`src/rtl/uart_tx_cfg.sv`:
```
// Configurable UART transmitter: start bit, LSB-first data, optional parity, 1-2 stop bits.
// The baud divisor and the word are captured together when a word is accepted.
module uart_tx_cfg #(
  parameter int DATA_BITS   = 8,
  parameter int PARITY_MODE = 0,
  parameter int STOP_BITS   = 1,
  parameter int DIV_W       = 16
) (
  input  logic                 clk,
  input  logic                 rst,
  input  logic [DIV_W-1:0]     baud_div,
  input  logic [DATA_BITS-1:0] tx_data,
  input  logic                 tx_valid,
  output logic                 tx_ready,
  output logic                 tx_busy,
  output logic                 tx_done,
  output logic                 tx_serial_out
);

  typedef enum logic [2:0] {IDLE, START, DATA, PARITY, STOP} state_t;

  // Mode 3 is not a legal parity mode and behaves like "none".
  localparam bit HAS_PARITY = (PARITY_MODE == 1) || (PARITY_MODE == 2);
  localparam int IDX_W = $clog2(DATA_BITS + 1);
  localparam logic [IDX_W-1:0] LAST_DATA = IDX_W'(DATA_BITS - 1);
  localparam logic [IDX_W-1:0] LAST_STOP = IDX_W'(STOP_BITS - 1);
  localparam logic [IDX_W-1:0] IDX_ONE   = IDX_W'(1);
  localparam logic [DIV_W-1:0] DIV_ONE   = DIV_W'(1);

  state_t               state;
  logic [DATA_BITS-1:0] shreg;
  logic [DIV_W-1:0]     div_reg;
  logic [DIV_W-1:0]     baud_cnt;
  logic [IDX_W-1:0]     bit_idx;
  logic                 par_bit;
  logic                 bit_end;

  assign bit_end = (baud_cnt == div_reg - DIV_ONE);

  // bit_idx counts data bits in DATA and stop bits in STOP.
  always_ff @(posedge clk or posedge rst) begin
    if (rst) begin
      state         <= IDLE;
      shreg         <= '0;
      div_reg       <= '0;
      baud_cnt      <= '0;
      bit_idx       <= '0;
      par_bit       <= 1'b0;
      tx_serial_out <= 1'b1;
      tx_ready      <= 1'b1;
      tx_busy       <= 1'b0;
      tx_done       <= 1'b0;
    end else begin
      tx_done <= 1'b0;
      if (state != IDLE) baud_cnt <= bit_end ? '0 : baud_cnt + DIV_ONE;
      case (state)
        IDLE: begin
          tx_serial_out <= 1'b1;
          if (tx_valid && tx_ready) begin
            shreg         <= tx_data;
            div_reg       <= (baud_div == '0) ? DIV_ONE : baud_div;
            par_bit       <= (PARITY_MODE == 2) ? ~^tx_data : ^tx_data;
            baud_cnt      <= '0;
            state         <= START;
            tx_ready      <= 1'b0;
            tx_busy       <= 1'b1;
            tx_serial_out <= 1'b0;
          end
        end
        START: begin
          if (bit_end) begin
            state         <= DATA;
            bit_idx       <= '0;
            tx_serial_out <= shreg[0];
            shreg         <= shreg >> 1;
          end
        end
        DATA: begin
          if (bit_end) begin
            if (bit_idx == LAST_DATA) begin
              bit_idx <= '0;
              if (HAS_PARITY) begin
                state         <= PARITY;
                tx_serial_out <= par_bit;
              end else begin
                state         <= STOP;
                tx_serial_out <= 1'b1;
              end
            end else begin
              bit_idx       <= bit_idx + IDX_ONE;
              tx_serial_out <= shreg[0];
              shreg         <= shreg >> 1;
            end
          end
        end
        PARITY: begin
          if (bit_end) begin
            state         <= STOP;
            bit_idx       <= '0;
            tx_serial_out <= 1'b1;
          end
        end
        STOP: begin
          if (bit_end) begin
            if (bit_idx == LAST_STOP) begin
              state    <= IDLE;
              tx_ready <= 1'b1;
              tx_busy  <= 1'b0;
              tx_done  <= 1'b1;
            end else begin
              bit_idx <= bit_idx + IDX_ONE;
            end
          end
        end
        default: state <= IDLE;
      endcase
    end
  end

endmodule

```
`config.mk`:
```
export PLATFORM = ihp-sg13g2
export DESIGN_NAME = uart_tx_cfg
export DESIGN_NICKNAME = d
export VERILOG_FILES = /design/src/rtl/uart_tx_cfg.sv
export SDC_FILE = /design/constraint.sdc
export NUM_CORES = 1
export LEC_CHECK = 0
export CAP_MARGIN = 20
export CORE_ASPECT_RATIO = 0.9
export CORE_UTILIZATION = 47
export CTS_CLUSTER_DIAMETER = 100
export DETAILED_ROUTE_END_ITERATION = 7
export DONT_BUFFER_PORTS = 1
export PLACE_DENSITY = 0.76
export SLEW_MARGIN = 25
export SYNTH_ARGS = -nofsm -noshare
export SYNTH_HDL_FRONTEND = slang
export SYNTH_SLANG_ARGS = --single-unit
```
`constraint.sdc`:
```
create_clock -name clk -period 4.94 [get_ports clk]
set_input_delay 0.247 -clock clk [delete_from_list [all_inputs] [get_ports clk]]
set_output_delay 0.247 -clock clk [all_outputs]
set_load 0.05 [all_outputs]
```
After elaboration in Yosys (flattened, before gate mapping). Index checks and enable logic that the tools add are counted.

Mux-type cells: 41. $add $sub $neg: 3. Reduce and logical (&&, ||, !) cells: 16. Equal/unequal tests: 16.

Operators by type and width (number): 16-bit two-way mux (5); 8-bit two-way mux (4); 8-bit case mux with 3 select lines (1); 3-bit two-way mux (7); 4-bit two-way mux (5); 2-bit inequality test, second input constant (9); 16-bit by 1-bit adder with 16-bit output, second input constant (1); 16-bit == test (1); 16-bit zero test (1); 16-bit by 1-bit subtractor with 16-bit output, second input constant (1); 3-bit case mux with 5 select lines (1); 1-bit two-way mux (14); 4-bit case mux with 3 select lines (1); 5-bit AND reduction (2); 3-bit nonzero test (3); 4-bit AND reduction (2); 7-bit AND reduction (1); 3-bit by 2-bit == test with 1-bit output, second input constant (2); 4-bit by 1-bit adder with 4-bit output, second input constant (1); 4-bit by 3-bit == test with 1-bit output, second input constant (1); 4-bit zero test (1); 1-bit case mux with 2 select lines (2); 1-bit case mux with 4 select lines (1); 4-bit nonzero test (1); other kinds (8) (8).

Bits in registers: 51. Bits of input ports: 27.

Depth between registers and ports, before layout. Gate-level depths: netlist of the first run.

Word-level depth: 6. Gate-level depth with buffers: 11. Gate-level depth less buffers: 8.

Least setup slack after synthesis of the first run. Ideal clock, no wire load.

Path type: register to register. Start: register div_reg[1]. End: register tx_busy. Setup slack: 3108 ps. Stages on the path, launching flop included: 11. Data arrival time: 1713 ps. Period minus slack after synthesis: 1832 ps. Buffers on the path: 2. Required time: 4821 ps. Cells stage by stage: dfrbpq_1 > buf_8 > nor4_2 > nand4_1 > xnor2_1 > or4_1 > nand3_1 > and3_1 > buf_8 > nand4_1 > a21o_1.

Cells in the longest elaborated chain, start to end: 4.

RTL lines: from (decl) (line 32) `logic [DIV_W-1:0] div_reg;`; from (signal assigned) (line 61) `div_reg <= (baud_div == '0) ? DIV_ONE : baud_div;`; 16-bit by 1-bit subtractor with 16-bit output (line 38) `assign bit_end = (baud_cnt == div_reg - DIV_ONE);`; 16-bit == test (line 38); 2-bit inequality test (no source line); 4-bit AND reduction (no source line); to (signal assigned) (line 51) `tx_busy <= 1'b0;`; to (signal assigned) (line 66) `tx_busy <= 1'b1;`; to (signal assigned) (line 108) `tx_busy <= 1'b0;`; to (decl) (line 15) `output logic tx_busy,`.

No other way between the ends. A chain may end at the register's enable or synchronous reset.

Worst setup path in the final report of the first run.
Start: register div_reg[1]. End: register tx_serial_out.

Cells in the longest elaborated chain, start to end: 4. Elaborated cells between the ends (all ways): 6. Those cells by class: add/sub (1); eq/ne (4); reduce/logical (1).

RTL lines: 16-bit by 1-bit subtractor with 16-bit output * (line 38); 16-bit == test * (line 38); 2-bit inequality test (no source line); 4-bit AND reduction (no source line) *; to (signal assigned) (line 74) `tx_serial_out <= shreg[0];`; to (signal assigned) (line 84) `tx_serial_out <= par_bit;`; to (signal assigned) (line 91) `tx_serial_out <= shreg[0];`; to (decl) (line 17) `output logic tx_serial_out`.

Every way passes the cells marked *; elsewhere a longest branch is shown, timed or not.

==> summary.md, run 1 <==
| Metric | Value |
|---|---|
| Max-fanout violation count | `0` |
| Worst min-delay path class | `input port to flip-flop` |
| Total track usage | `0.06551` |
| H-tree depth | `3` |
| Worst-skew pair later-pin latency | `0.23 ns` |
| Setup Skew | `0.004544 ns` |
| Critical Path RT | `5.06 ns` |
| PortBufs | `0` |
| Compound-Gate Fraction of Synth Area | `0.1148` |
| Cell area after synthesis | `0.005701 sq mm` |
| Fraction of layout cells with a size suffix above 1 | `0.02835` |
| I/O Pins | `31` |
| RePlAce Congestion | `around 0.49` |
| Main combinational cell family by area after synthesis | `simple AND/OR/NAND/NOR gates` |
| Synth area leader | `dfrbpq_1` |
| CTS sink cnt | `51` |
| Final #Nets | `412` |
| Status | `finished, final reports clean` |
| Dpl hpwl | `7.660 mm` |
| Clock transition at path regs | `0.05 ns` |
| Clk Tree Root Cell | `buf_4` |
| Synth Area per Inst | `15.58 sq um` |
| Syn Inst Count | `about 370` |
| Antenna fix cells | `0` |
| WS Path Type | `flip-flop to flip-flop` |
| Max Slew Vio Count | `0` |
| Core ar. | `0.01181 sq mm` |
| Top post-synthesis cells by area | `dfrbpq_1 44%, mux2_1 5.7%, nand3_1 5.3%` |
| Simple-gate share of the synthesized area | `0.2941` |
| Post-CTS Setup Repair Bufs | `0` |
| Power Density | `119.4 mW/mm^2` |
| Final Hold Vio Count | `0` |
| DRC viols | `0` |
| Number of hold buffers added after cts | `0` |
| RSZ-0062 raised after global routing | `no` |
| Post_cts resized | `0` |
| Vias in the first global route | `~2600` |
| Share of the synthesized area in the top cell type | `0.4383` |
| Post-synthesis xor/xnor area fraction | `0.04329` |
| Fill cells | `702` |
| Fin Setup TNS | `0 ns` |
| Leak | `390.3 nW` |
| Setup Viol. Count Final | `0` |
| Period Utilization, post-route | `0.4629` |
| Max frequency | `about 440 MHz` |
| DRT antenna net count | `0` |
| Placement Cell Area | `0.005703 sq mm` |
| CTS max path bufs | `2` |
| CTS Buf Count | `9` |
| Vias/cell | `between 6 and 7` |
| Die area | `approximately 0.021 sq mm` |
| Detailed Routing Iterations Pass 1 | `4` |
| Syn_nets | `393` |
| Largest net degree at the start of global routing | `9` |
| Die span in x | `151.1 um` |
| Setup ws final | `around 2.7 ns` |
| Post-synthesis mux area share | `0.05729` |
| Pin slew with the least headroom to its limit | `0.4974 ns` |
| Place WS | `2.704 ns` |
| Design Area, Final | `0.005861 sq mm` |
| Yosys warnings | `1` |
| Area growth from synthesis to layout | `2.801%` |
| Commonest non-fill, non-tap cell in the layout | `dfrbpq_1` |
| First-pass GRT wire length | `around 16 mm` |
| Max_cap viols | `0` |
| Critical path data arrival time | `approximately 2.4 ns` |
| Peak supply drop | `between 0.001 and 0.0015 V` |
| Final WL | `9.806 mm` |
| Crit-path max FO | `8` |
| CP Launch Type | `flip-flop` |
| Initial DRC Count | `203` |
| Worst Setup End Kind | `flip-flop` |
| Register bit total from synthesis | `51` |
| WL per Instance | `25.27 um` |
| Number of antenna violations at the first check in global routing | `0` |
| Final min period | `roughly 2.3 ns` |
| Starting density of the core | `0.4829` |
| Distinct cell type count after synthesis | `30` |
| CTS tree | `done` |
| Die Y | `139.5 um` |
| Dominant synthesized flop cell | `dfrbpq_1` |
| Commonest non-fill, non-tap cells in the layout | `51 x dfrbpq_1, 36 x nand2_1, 33 x nand3_1, 27 x buf_1, 26 x o21ai_1` |
| Tapcells | `0` |
| Rows | `27` |
| Register area share after synthesis | `0.4383` |
| Slew HR | `0.8016` |
| Via count | `2701` |
| Gr ovfl total | `0` |
## area by class of cell
class	count	area [sq um]	area share
multi-input cells	277	2905	0.4957
flip-flops and latches	51	2498	0.4263
repair buffers	27	196.0	0.03344
clock buffers	9	130.6	0.02229
inverters	19	103.4	0.01765
clock inverters	5	27.22	0.004644
## cell usage after synthesis, drive strengths merged (9+ instances only)
cell type / n
nand2: 36
inv: 19
mux2: 18
a21o: 10
a21oi: 14
xor2: 9
nand4: 18
dfrbpq: 51
nor3: 12
a22oi: 12
nand3: 33
nor4: 14
buf: 19
nor2b: 10
and2: 9
o21ai: 26
nor2: 17
## cell families (layout without fill, tap and decap cells)
group           Yosys count  in the layout
simple gates            178            178
compound gates           64             64
flops                    51             51
buf+inv                  38             60
mux                      18             18
xor+xnor                 17             17
## path summary, 6_finish.rpt
path                       slack (ns)          from  cells after the start            end
max                              2.65    div_reg[1]                     10  tx_serial_out
min                              0.11  baud_div[11]                      2    div_reg[11]
max reg2reg                      2.65    div_reg[1]                     10  tx_serial_out
min reg2reg                      0.32      shreg[7]                      2       shreg[7]
max in group asynchronous        4.08           rst                      3   baud_cnt[13]
min in group asynchronous        0.31           rst                      1       shreg[5]
## layer usage
layer	wire length [um]	up-vias	GRT usage
Metal4	470	0	0.002553
Metal5	0	-	0
Metal3	4361	74	0.1031
Metal2	4974	1236	0.1621
Metal1	-	1391	-
## through the flow
stage                     instances    util  hold slack [ns]  power (mW)
final                           388  0.4964           0.1099      0.6996
after global placement          374  0.4830           0.2975      0.5487
after global routing            388  0.4964          0.09181      0.7169
after floorplan                 366       -           0.2758      0.5463
after detailed placement        374  0.4830           0.3008      0.5488
after CTS                       388  0.4964           0.1012      0.7042
## critical path, stage by stage, from the launching register on
cell and delay (ns):
dfrbpq_1 0.25, nor4_2 0.33, nand4_1 0.35, xnor2_1 0.16, or4_1 0.19, nand3_1 0.11, and3_1 0.19, buf_1 0.13
buf_1 0.19, o21ai_1 0.12, mux2_1 0.14
## where the power goes
group | switching [mW] | total, mW | internal (mW)
logic | 0.00630 | 0.00774 | 0.00140
registers | 0 | 0.534 | 0.534
clock network | 0.0877 | 0.158 | 0.0701
No activity file was read; power rests on OpenSTA's default activity.
==> inputs of run 2 (changes only) <==
--- a/config.mk
+++ b/config.mk
@@ -11,7 +11,7 @@
 export CTS_CLUSTER_DIAMETER = 100
 export DETAILED_ROUTE_END_ITERATION = 7
 export DONT_BUFFER_PORTS = 1
-export PLACE_DENSITY = 0.76
+export PLACE_DENSITY = 0.78
 export SLEW_MARGIN = 25
 export SYNTH_ARGS = -nofsm -noshare
 export SYNTH_HDL_FRONTEND = slang
==> constraint.sdc (replaced) <==
create_clock -name clk -period 1.9 [get_ports clk]
set_input_delay 0.095 -clock clk [delete_from_list [all_inputs] [get_ports clk]]
set_output_delay 0.095 -clock clk [all_outputs]
set_load 0.05 [all_outputs]
==> run 2 against run 1 <==
Compared with the run above: maximum frequency up 26%; global-route usage grew 0.51 points; combinational power rose to 5.2 times the previous value; clock-buffer cell count is the same; register-to-register slack got worse by 2.6 ns; clock power increased to 2.6 times the previous value; final area is 7.9% higher; sequential share of layout area is 3.0 points lower.
==> summary.md, run 2 (synthesized netlist as in run 1, its figures left out) <==
| Metric | Value |
|---|---|
| Die span in x | `151.1 um` |
| Max-fanout violation count | `0` |
| DRT antenna net count | `0` |
| Hold path cells | `2` |
| Pin slew with the least headroom to its limit | `approximately 0.4 ns` |
| Setup Skew | `0.008847 ns` |
| Hold_sp | `baud_div[0]` |
| Initial DRC Count | `250` |
| Highest Signal Layer | `Metal4` |
| Worst min-delay path class | `input port to flip-flop` |
| Vias in the first global route | `~2800` |
| Critical Path RT | `around 2.0 ns` |
| I/O Pins | `31` |
| Critical path data arrival time | `1.93 ns` |
| Clk Tree Root Cell | `buf_4` |
| CTS tree | `done` |
| Place WS | `-0.03008 ns` |
| Metal4 Wirelength | `316 um` |
| Hold Slack | `0.02452 ns` |
| Crit-path max FO | `8` |
| Wire length on Metal2 | `6.011 mm` |
| Total track usage | `0.07065` |
| Vias/cell | `a little under 7` |
| Final WL | `10.86 mm` |
| Fraction of layout cells with a size suffix above 1 | `0.06398` |
| DRC viols | `0` |
| Starting density of the core | `0.4829` |
| CP Launch Type | `flip-flop` |
| Overall Power | `1.846 mW` |
| Commonest non-fill, non-tap cell in the layout | `dfrbpq_1` |
| Sequential cell area | `between 0.002 and 0.003 sq mm` |
| Worst path max stage delay | `around 0.22 ns` |
| Max Slew Vio Count | `0` |
| DR WL Metal3 | `4.535 mm` |
| Area occupied by multi-input gates | `0.002925 sq mm` |
| Largest net degree at the start of global routing | `9` |
| CTS Buf Count | `9` |
| Max_cap viols | `0` |
| Number of antenna violations at the first check in global routing | `0` |
| PortBufs | `0` |
| Peak supply drop | `0.002644 V` |
| Final #Nets | `446` |
| Gr ovfl total | `0` |
| Die Y | `between 100 and 150 um` |
| WL per Instance | `between 20 and 30 um` |
| Dpl hpwl | `approximately 8.1 mm` |
| CTS max path bufs | `2` |
| Status | `finished, final reports clean` |
| WS Path Type | `flip-flop to flip-flop` |
| CTS sink cnt | `51` |
| Final core area utilization | `0.5354` |
| RePlAce Congestion | `0.4907` |
| Setup ws final | `0.07808 ns` |
| Reg2Reg Depth | `12` |
| Detailed Routing Iterations Pass 1 | `4` |
| Worst-skew pair later-pin latency | `around 0.23 ns` |
| Area growth from synthesis to layout | `10.88%` |
| Antenna fix cells | `0` |
| Critical path's slowest cell | `dfrbpq_2` |
| First-pass GRT wire length | `between 15 and 20 mm` |
| Clock transition at path regs | `0.05 ns` |
| Final Hold Vio Count | `0` |
| H-tree depth | `3` |
| Via count | `2888` |
| Core ar. | `around 0.012 sq mm` |
| Final min period | `1.822 ns` |
| Worst r2r src | `div_reg[3]` |
| Power Density | `292.0 mW/mm^2` |
| Crit-path cells | `nor4_2, buf_2, nand3_1, mux2_1, a22oi_1, and2_1, and3_1, buf_2, buf_4, buf_8, nand4_1, nand3_1` |
| Hold EP | `div_reg[0]` |
| Max frequency | `548.9 MHz` |
| Rows | `27` |
| Tapcells | `0` |
| Commonest non-fill, non-tap cells in the layout | `48 x dfrbpq_1, 36 x nand2_1, 36 x buf_1, 33 x nand3_1, 26 x o21ai_1` |
| Reg2reg end | `shreg[0]` |
| Fill cells | `642` |
| Slew HR | `0.8385` |
| Setup Viol. Count Final | `0` |
| RSZ-0062 raised after global routing | `yes` |
| Leak | `around 380 nW` |
| R2R Setup Slk | `0.08 ns` |
| Period Utilization, post-route | `0.9589` |
| Die area | `about 0.021 sq mm` |
| Worst Setup End Kind | `flip-flop` |
==> run 2: changes by cell type in the layout (fill, tap and decap cells not counted), sizes merged <==
cell         before  now
buf              36   55
dlygate4sd3       0   15
==> run 2: metrics by stage <==
step,instance area [sq um],std cells,TNS (ns)
floorplan,5701,366,0
global placement,5804,387,0
detailed placement,5812,388,-0.2724
CTS,6209,417,-0.01080
global route,6321,422,-0.2093
finish,6321,422,0
==> run 2: how the worst max path moves through the flow <==
stage,start,endpoint,slack (ns),depth (start not counted)
floorplan,div_reg[1],tx_busy,0.07,10
global placement,div_reg[9],baud_cnt[7],0.13,10
detailed placement,div_reg[0],shreg[4],-0.03,12
CTS,div_reg[0],shreg[6],-0.005,12
global route,div_reg[3],bit_idx[3],-0.03,12
finish,div_reg[3],shreg[0],0.08,12
==> run 2: timing repair <==
action / 4_1_cts / 5_1_grt
gates resized for setup: 1 / 14
endpoints found under the hold margin: 14 / 1
setup endpoints to repair: 11 / 30
hold buffers: 14 / 1
pin swaps: 2 / 4
setup buffers: 1 / 4
==> run 2: worst max-delay path, delay by kind of cell, from the launching register on <==
family                 cells  cell delay (ns)
AO/OA/AOI/OAI              1             0.11
buffers and inverters      4             0.44
flip-flops                 1             0.22
multiplexers               1             0.17
AND/OR/NAND/NOR            6             0.74
==> run 2: layer usage <==
| layer | GRT usage | vias to the layer above |
|---|---|---|
| Metal5 | 0 | - |
| Metal4 | 0 | 0 |
| Metal3 | 0.1060 | 78 |
| Metal2 | 0.1840 | 1345 |
| Metal1 | - | 1465 |
==> run 2: where the power goes <==
group	internal (mW)	switching (mW)	total, mW
registers	1.39	0	1.39
logic	0.0204	0.0200	0.0405
clock network	0.183	0.235	0.418
total	1.59	0.255	1.85
==> run 2: area by class of cell <==
class,count,area share
clock buffer,9,0.02067
clock inverter,5,0.004305
inverter,19,0.01636
multi-input combinational,277,0.4627
sequential,51,0.3961
timing repair buffer,61,0.09989
==> inputs of run 3 (changes only) <==
--- a/config.mk
+++ b/config.mk
@@ -11,7 +11,8 @@
 export CTS_CLUSTER_DIAMETER = 100
 export DETAILED_ROUTE_END_ITERATION = 7
 export DONT_BUFFER_PORTS = 1
-export PLACE_DENSITY = 0.78
+export PLACE_DENSITY = 0.76
+export SETUP_SLACK_MARGIN = 0.4
 export SLEW_MARGIN = 25
 export SYNTH_ARGS = -nofsm -noshare
 export SYNTH_HDL_FRONTEND = slang
==> constraint.sdc (replaced) <==
create_clock -name clk -period 2 [get_ports clk]
set_input_delay 0.1 -clock clk [delete_from_list [all_inputs] [get_ports clk]]
set_output_delay 0.1 -clock clk [all_outputs]
set_load 0.05 [all_outputs]
==> run 3 against run 2 <==
Compared with the run above: clock power is 4% lower; critical path depth grew 1; largest cell class unchanged; worst setup slack better by 0.12 ns; sequential power down 5%; die area stayed put; sequential share of layout area decreased by 2.3 points; hold slack got worse by 0.0053 ns; maximum frequency is 1.2% higher; first-iteration DRC count down 15%.
==> summary.md, run 3 (synthesized netlist as in run 1, its figures left out) <==
| Metric | Value |
|---|---|
| DRC viols | `0` |
| Fin Setup TNS | `0 ns` |
| Rows | `27` |
| Wire length on Metal2 | `approximately 5.5 mm` |
| Highest Signal Layer | `Metal5` |
| Max_cap viols | `0` |
| Die span in x | `151.1 um` |
| Dpl hpwl | `8.230 mm` |
| Vias/cell | `6.721` |
| Tapcells | `0` |
| Critical path's slowest cell | `dfrbpq_2` |
| Area growth from synthesis to layout | `17.82%` |
| Setup crit start | `div_reg[2]` |
| Peak supply drop | `0.006754 V` |
| WS Path Type | `flip-flop to flip-flop` |
| First-pass GRT wire length | `~18 mm` |
| Largest delay share family, worst path | `simple AND/OR/NAND/NOR gates` |
| DRT antenna net count | `0` |
| DR WL Metal3 | `5.571 mm` |
| Largest net degree at the start of global routing | `9` |
| Cell mode on critical path | `buf_1` |
| Clk Tree Root Cell | `buf_4` |
| Clock transition at path regs | `0.05 ns` |
| Setup Viol. Count Final | `0` |
| Power Density | `around 260 mW/mm^2` |
| Crit-path cells | `nor4_2, buf_2, buf_1, nand4_1, a21oi_1, or4_1, and4_1, a21oi_2, buf_1, buf_1, buf_2, o21ai_1, nand2_1` |
| Worst min-delay path class | `input port to flip-flop` |
| Worst r2r src | `div_reg[2]` |
| Critical path data arrival time | `1.91 ns` |
| Core ar. | `~0.012 sq mm` |
| Reg2reg end | `baud_cnt[1]` |
| Final min period | `1.800 ns` |
| Total track usage | `0.07541` |
| RePlAce Congestion | `0.5154` |
| Crit-path max FO | `7` |
| Pin slew with the least headroom to its limit | `~0.48 ns` |
| Worst-skew pair later-pin latency | `0.23 ns` |
| CTS tree | `done` |
| Starting density of the core | `0.4829` |
| Max Slew Vio Count | `0` |
| Commonest non-fill, non-tap cell in the layout | `dfrbpq_1` |
| I/O Pins | `31` |
| Fraction of layout cells with a size suffix above 1 | `0.1303` |
| Setup ws final | `between 0.15 and 0.2 ns` |
| PortBufs | `0` |
| Reg2Reg Depth | `13` |
| Die Y | `139.5 um` |
| Max frequency | `approximately 560 MHz` |
| Metal4 Wirelength | `475 um` |
| CTS Buf Count | `9` |
| Via count | `2991` |
| Critical Path RT | `about 2.1 ns` |
| CTS max path bufs | `2` |
| Initial DRC Count | `approximately 210` |
| Antenna fix cells | `0` |
| Place WS | `between 0.08 and 0.09 ns` |
| Worst path max stage delay | `~0.20 ns` |
| Vias in the first global route | `2992` |
| Detailed Routing Iterations Pass 1 | `4` |
| Slew HR | `0.8096` |
| Status | `finished, final reports clean` |
| Setup Skew | `0.007828 ns` |
| CP bufs+invs | `5` |
| WL per Instance | `between 20 and 30 um` |
| Leak | `357.0 nW` |
| H-tree depth | `3` |
| Final Hold Vio Count | `0` |
| Number of antenna violations at the first check in global routing | `0` |
| Commonest non-fill, non-tap cells in the layout | `47 x dfrbpq_1, 42 x buf_1, 35 x nand2_1, 33 x nand3_1, 26 x o21ai_1` |
| Worst Setup End Kind | `flip-flop` |
| Die area | `0.02107 sq mm` |
| Stages on worst setup path | `13` |
| Final WL | `~12 mm` |
| CTS sink cnt | `51` |
| CP Launch Type | `flip-flop` |
| Period Utilization, post-route | `0.9000` |
| Hold_sp | `tx_data[7]` |
| Fill cells | `628` |
| Critical path capture point | `baud_cnt[1]` |
| RSZ-0062 raised after global routing | `yes` |
| R2R Setup Slk | `approximately 0.20 ns` |
| Gr ovfl total | `0` |
| Max-fanout violation count | `0` |
| Final #Nets | `469` |
==> run 3: cell types whose count changed in the layout (fill, tap and decap cells not counted), moves of 2 or more <==
| cell | change |
|---|---|
| nor4_1 | -5 |
| nor2_2 | +2 |
| a21oi_2 | +4 |
| buf_8 | +4 |
| buf_1 | +6 |
| nor4_2 | +5 |
| buf_2 | +11 |
| nor2_1 | -2 |
| a21oi_1 | -4 |
==> run 3: how the worst min path moves through the flow <==
stage / endpoint / slack [ns] / depth (start not counted)
global route: div_reg[0] / 0.004 / 2
floorplan: div_reg[11] / 0.20 / 2
global placement: div_reg[4] / 0.20 / 2
detailed placement: div_reg[11] / 0.20 / 2
CTS: shreg[7] / 0.005 / 2
finish: shreg[7] / 0.02 / 2
==> run 3: final cells by class <==
type / count / area [sq um] / share of cell area
clock buffers: 9 / 130.6 / 0.01945
clock inverters: 5 / 27.22 / 0.004052
inverters: 19 / 103.4 / 0.01540
multi-input cells: 277 / 3019 / 0.4495
flip-flops and latches: 51 / 2506 / 0.3730
repair buffers: 84 / 930.8 / 0.1386
==> run 3: metal layers <==
metal,up-vias,track usage
Metal2,1407,0.1721
Metal1,1509,-
Metal3,68,0.1303
Metal4,7,0.002979
Metal5,-,0
==> run 3: through the flow <==
stage / cells / util / area [sq um] / power (mW) / hold WS [ns]
after CTS: 439 / 0.5531 / 6530 / 1.768 / 0.004817
after detailed placement: 386 / 0.4936 / 5828 / 1.357 / 0.2022
final: 445 / 0.5689 / 6717 / 1.759 / 0.01918
after floorplan: 366 / - / 5753 / 1.349 / 0.1956
after global placement: 386 / 0.4936 / 5828 / 1.357 / 0.2008
after global routing: 445 / 0.5689 / 6717 / 1.805 / 0.004311
==> run 3: power by group <==
group          switching (mW)  total, mW  internal, mW
clock                   0.226      0.400         0.174
sequential                  0       1.32          1.32
combinational          0.0205     0.0411        0.0205
==> run 3: timing repair <==
item / 4_1_cts / 5_1_grt
hold endpoints to repair: 15 / 1
pin swaps: 32 / 16
resized for setup: 30 / 18
setup endpoints to repair: 35 / 35
hold buffers: 15 / 1
setup buffers: 24 / 5
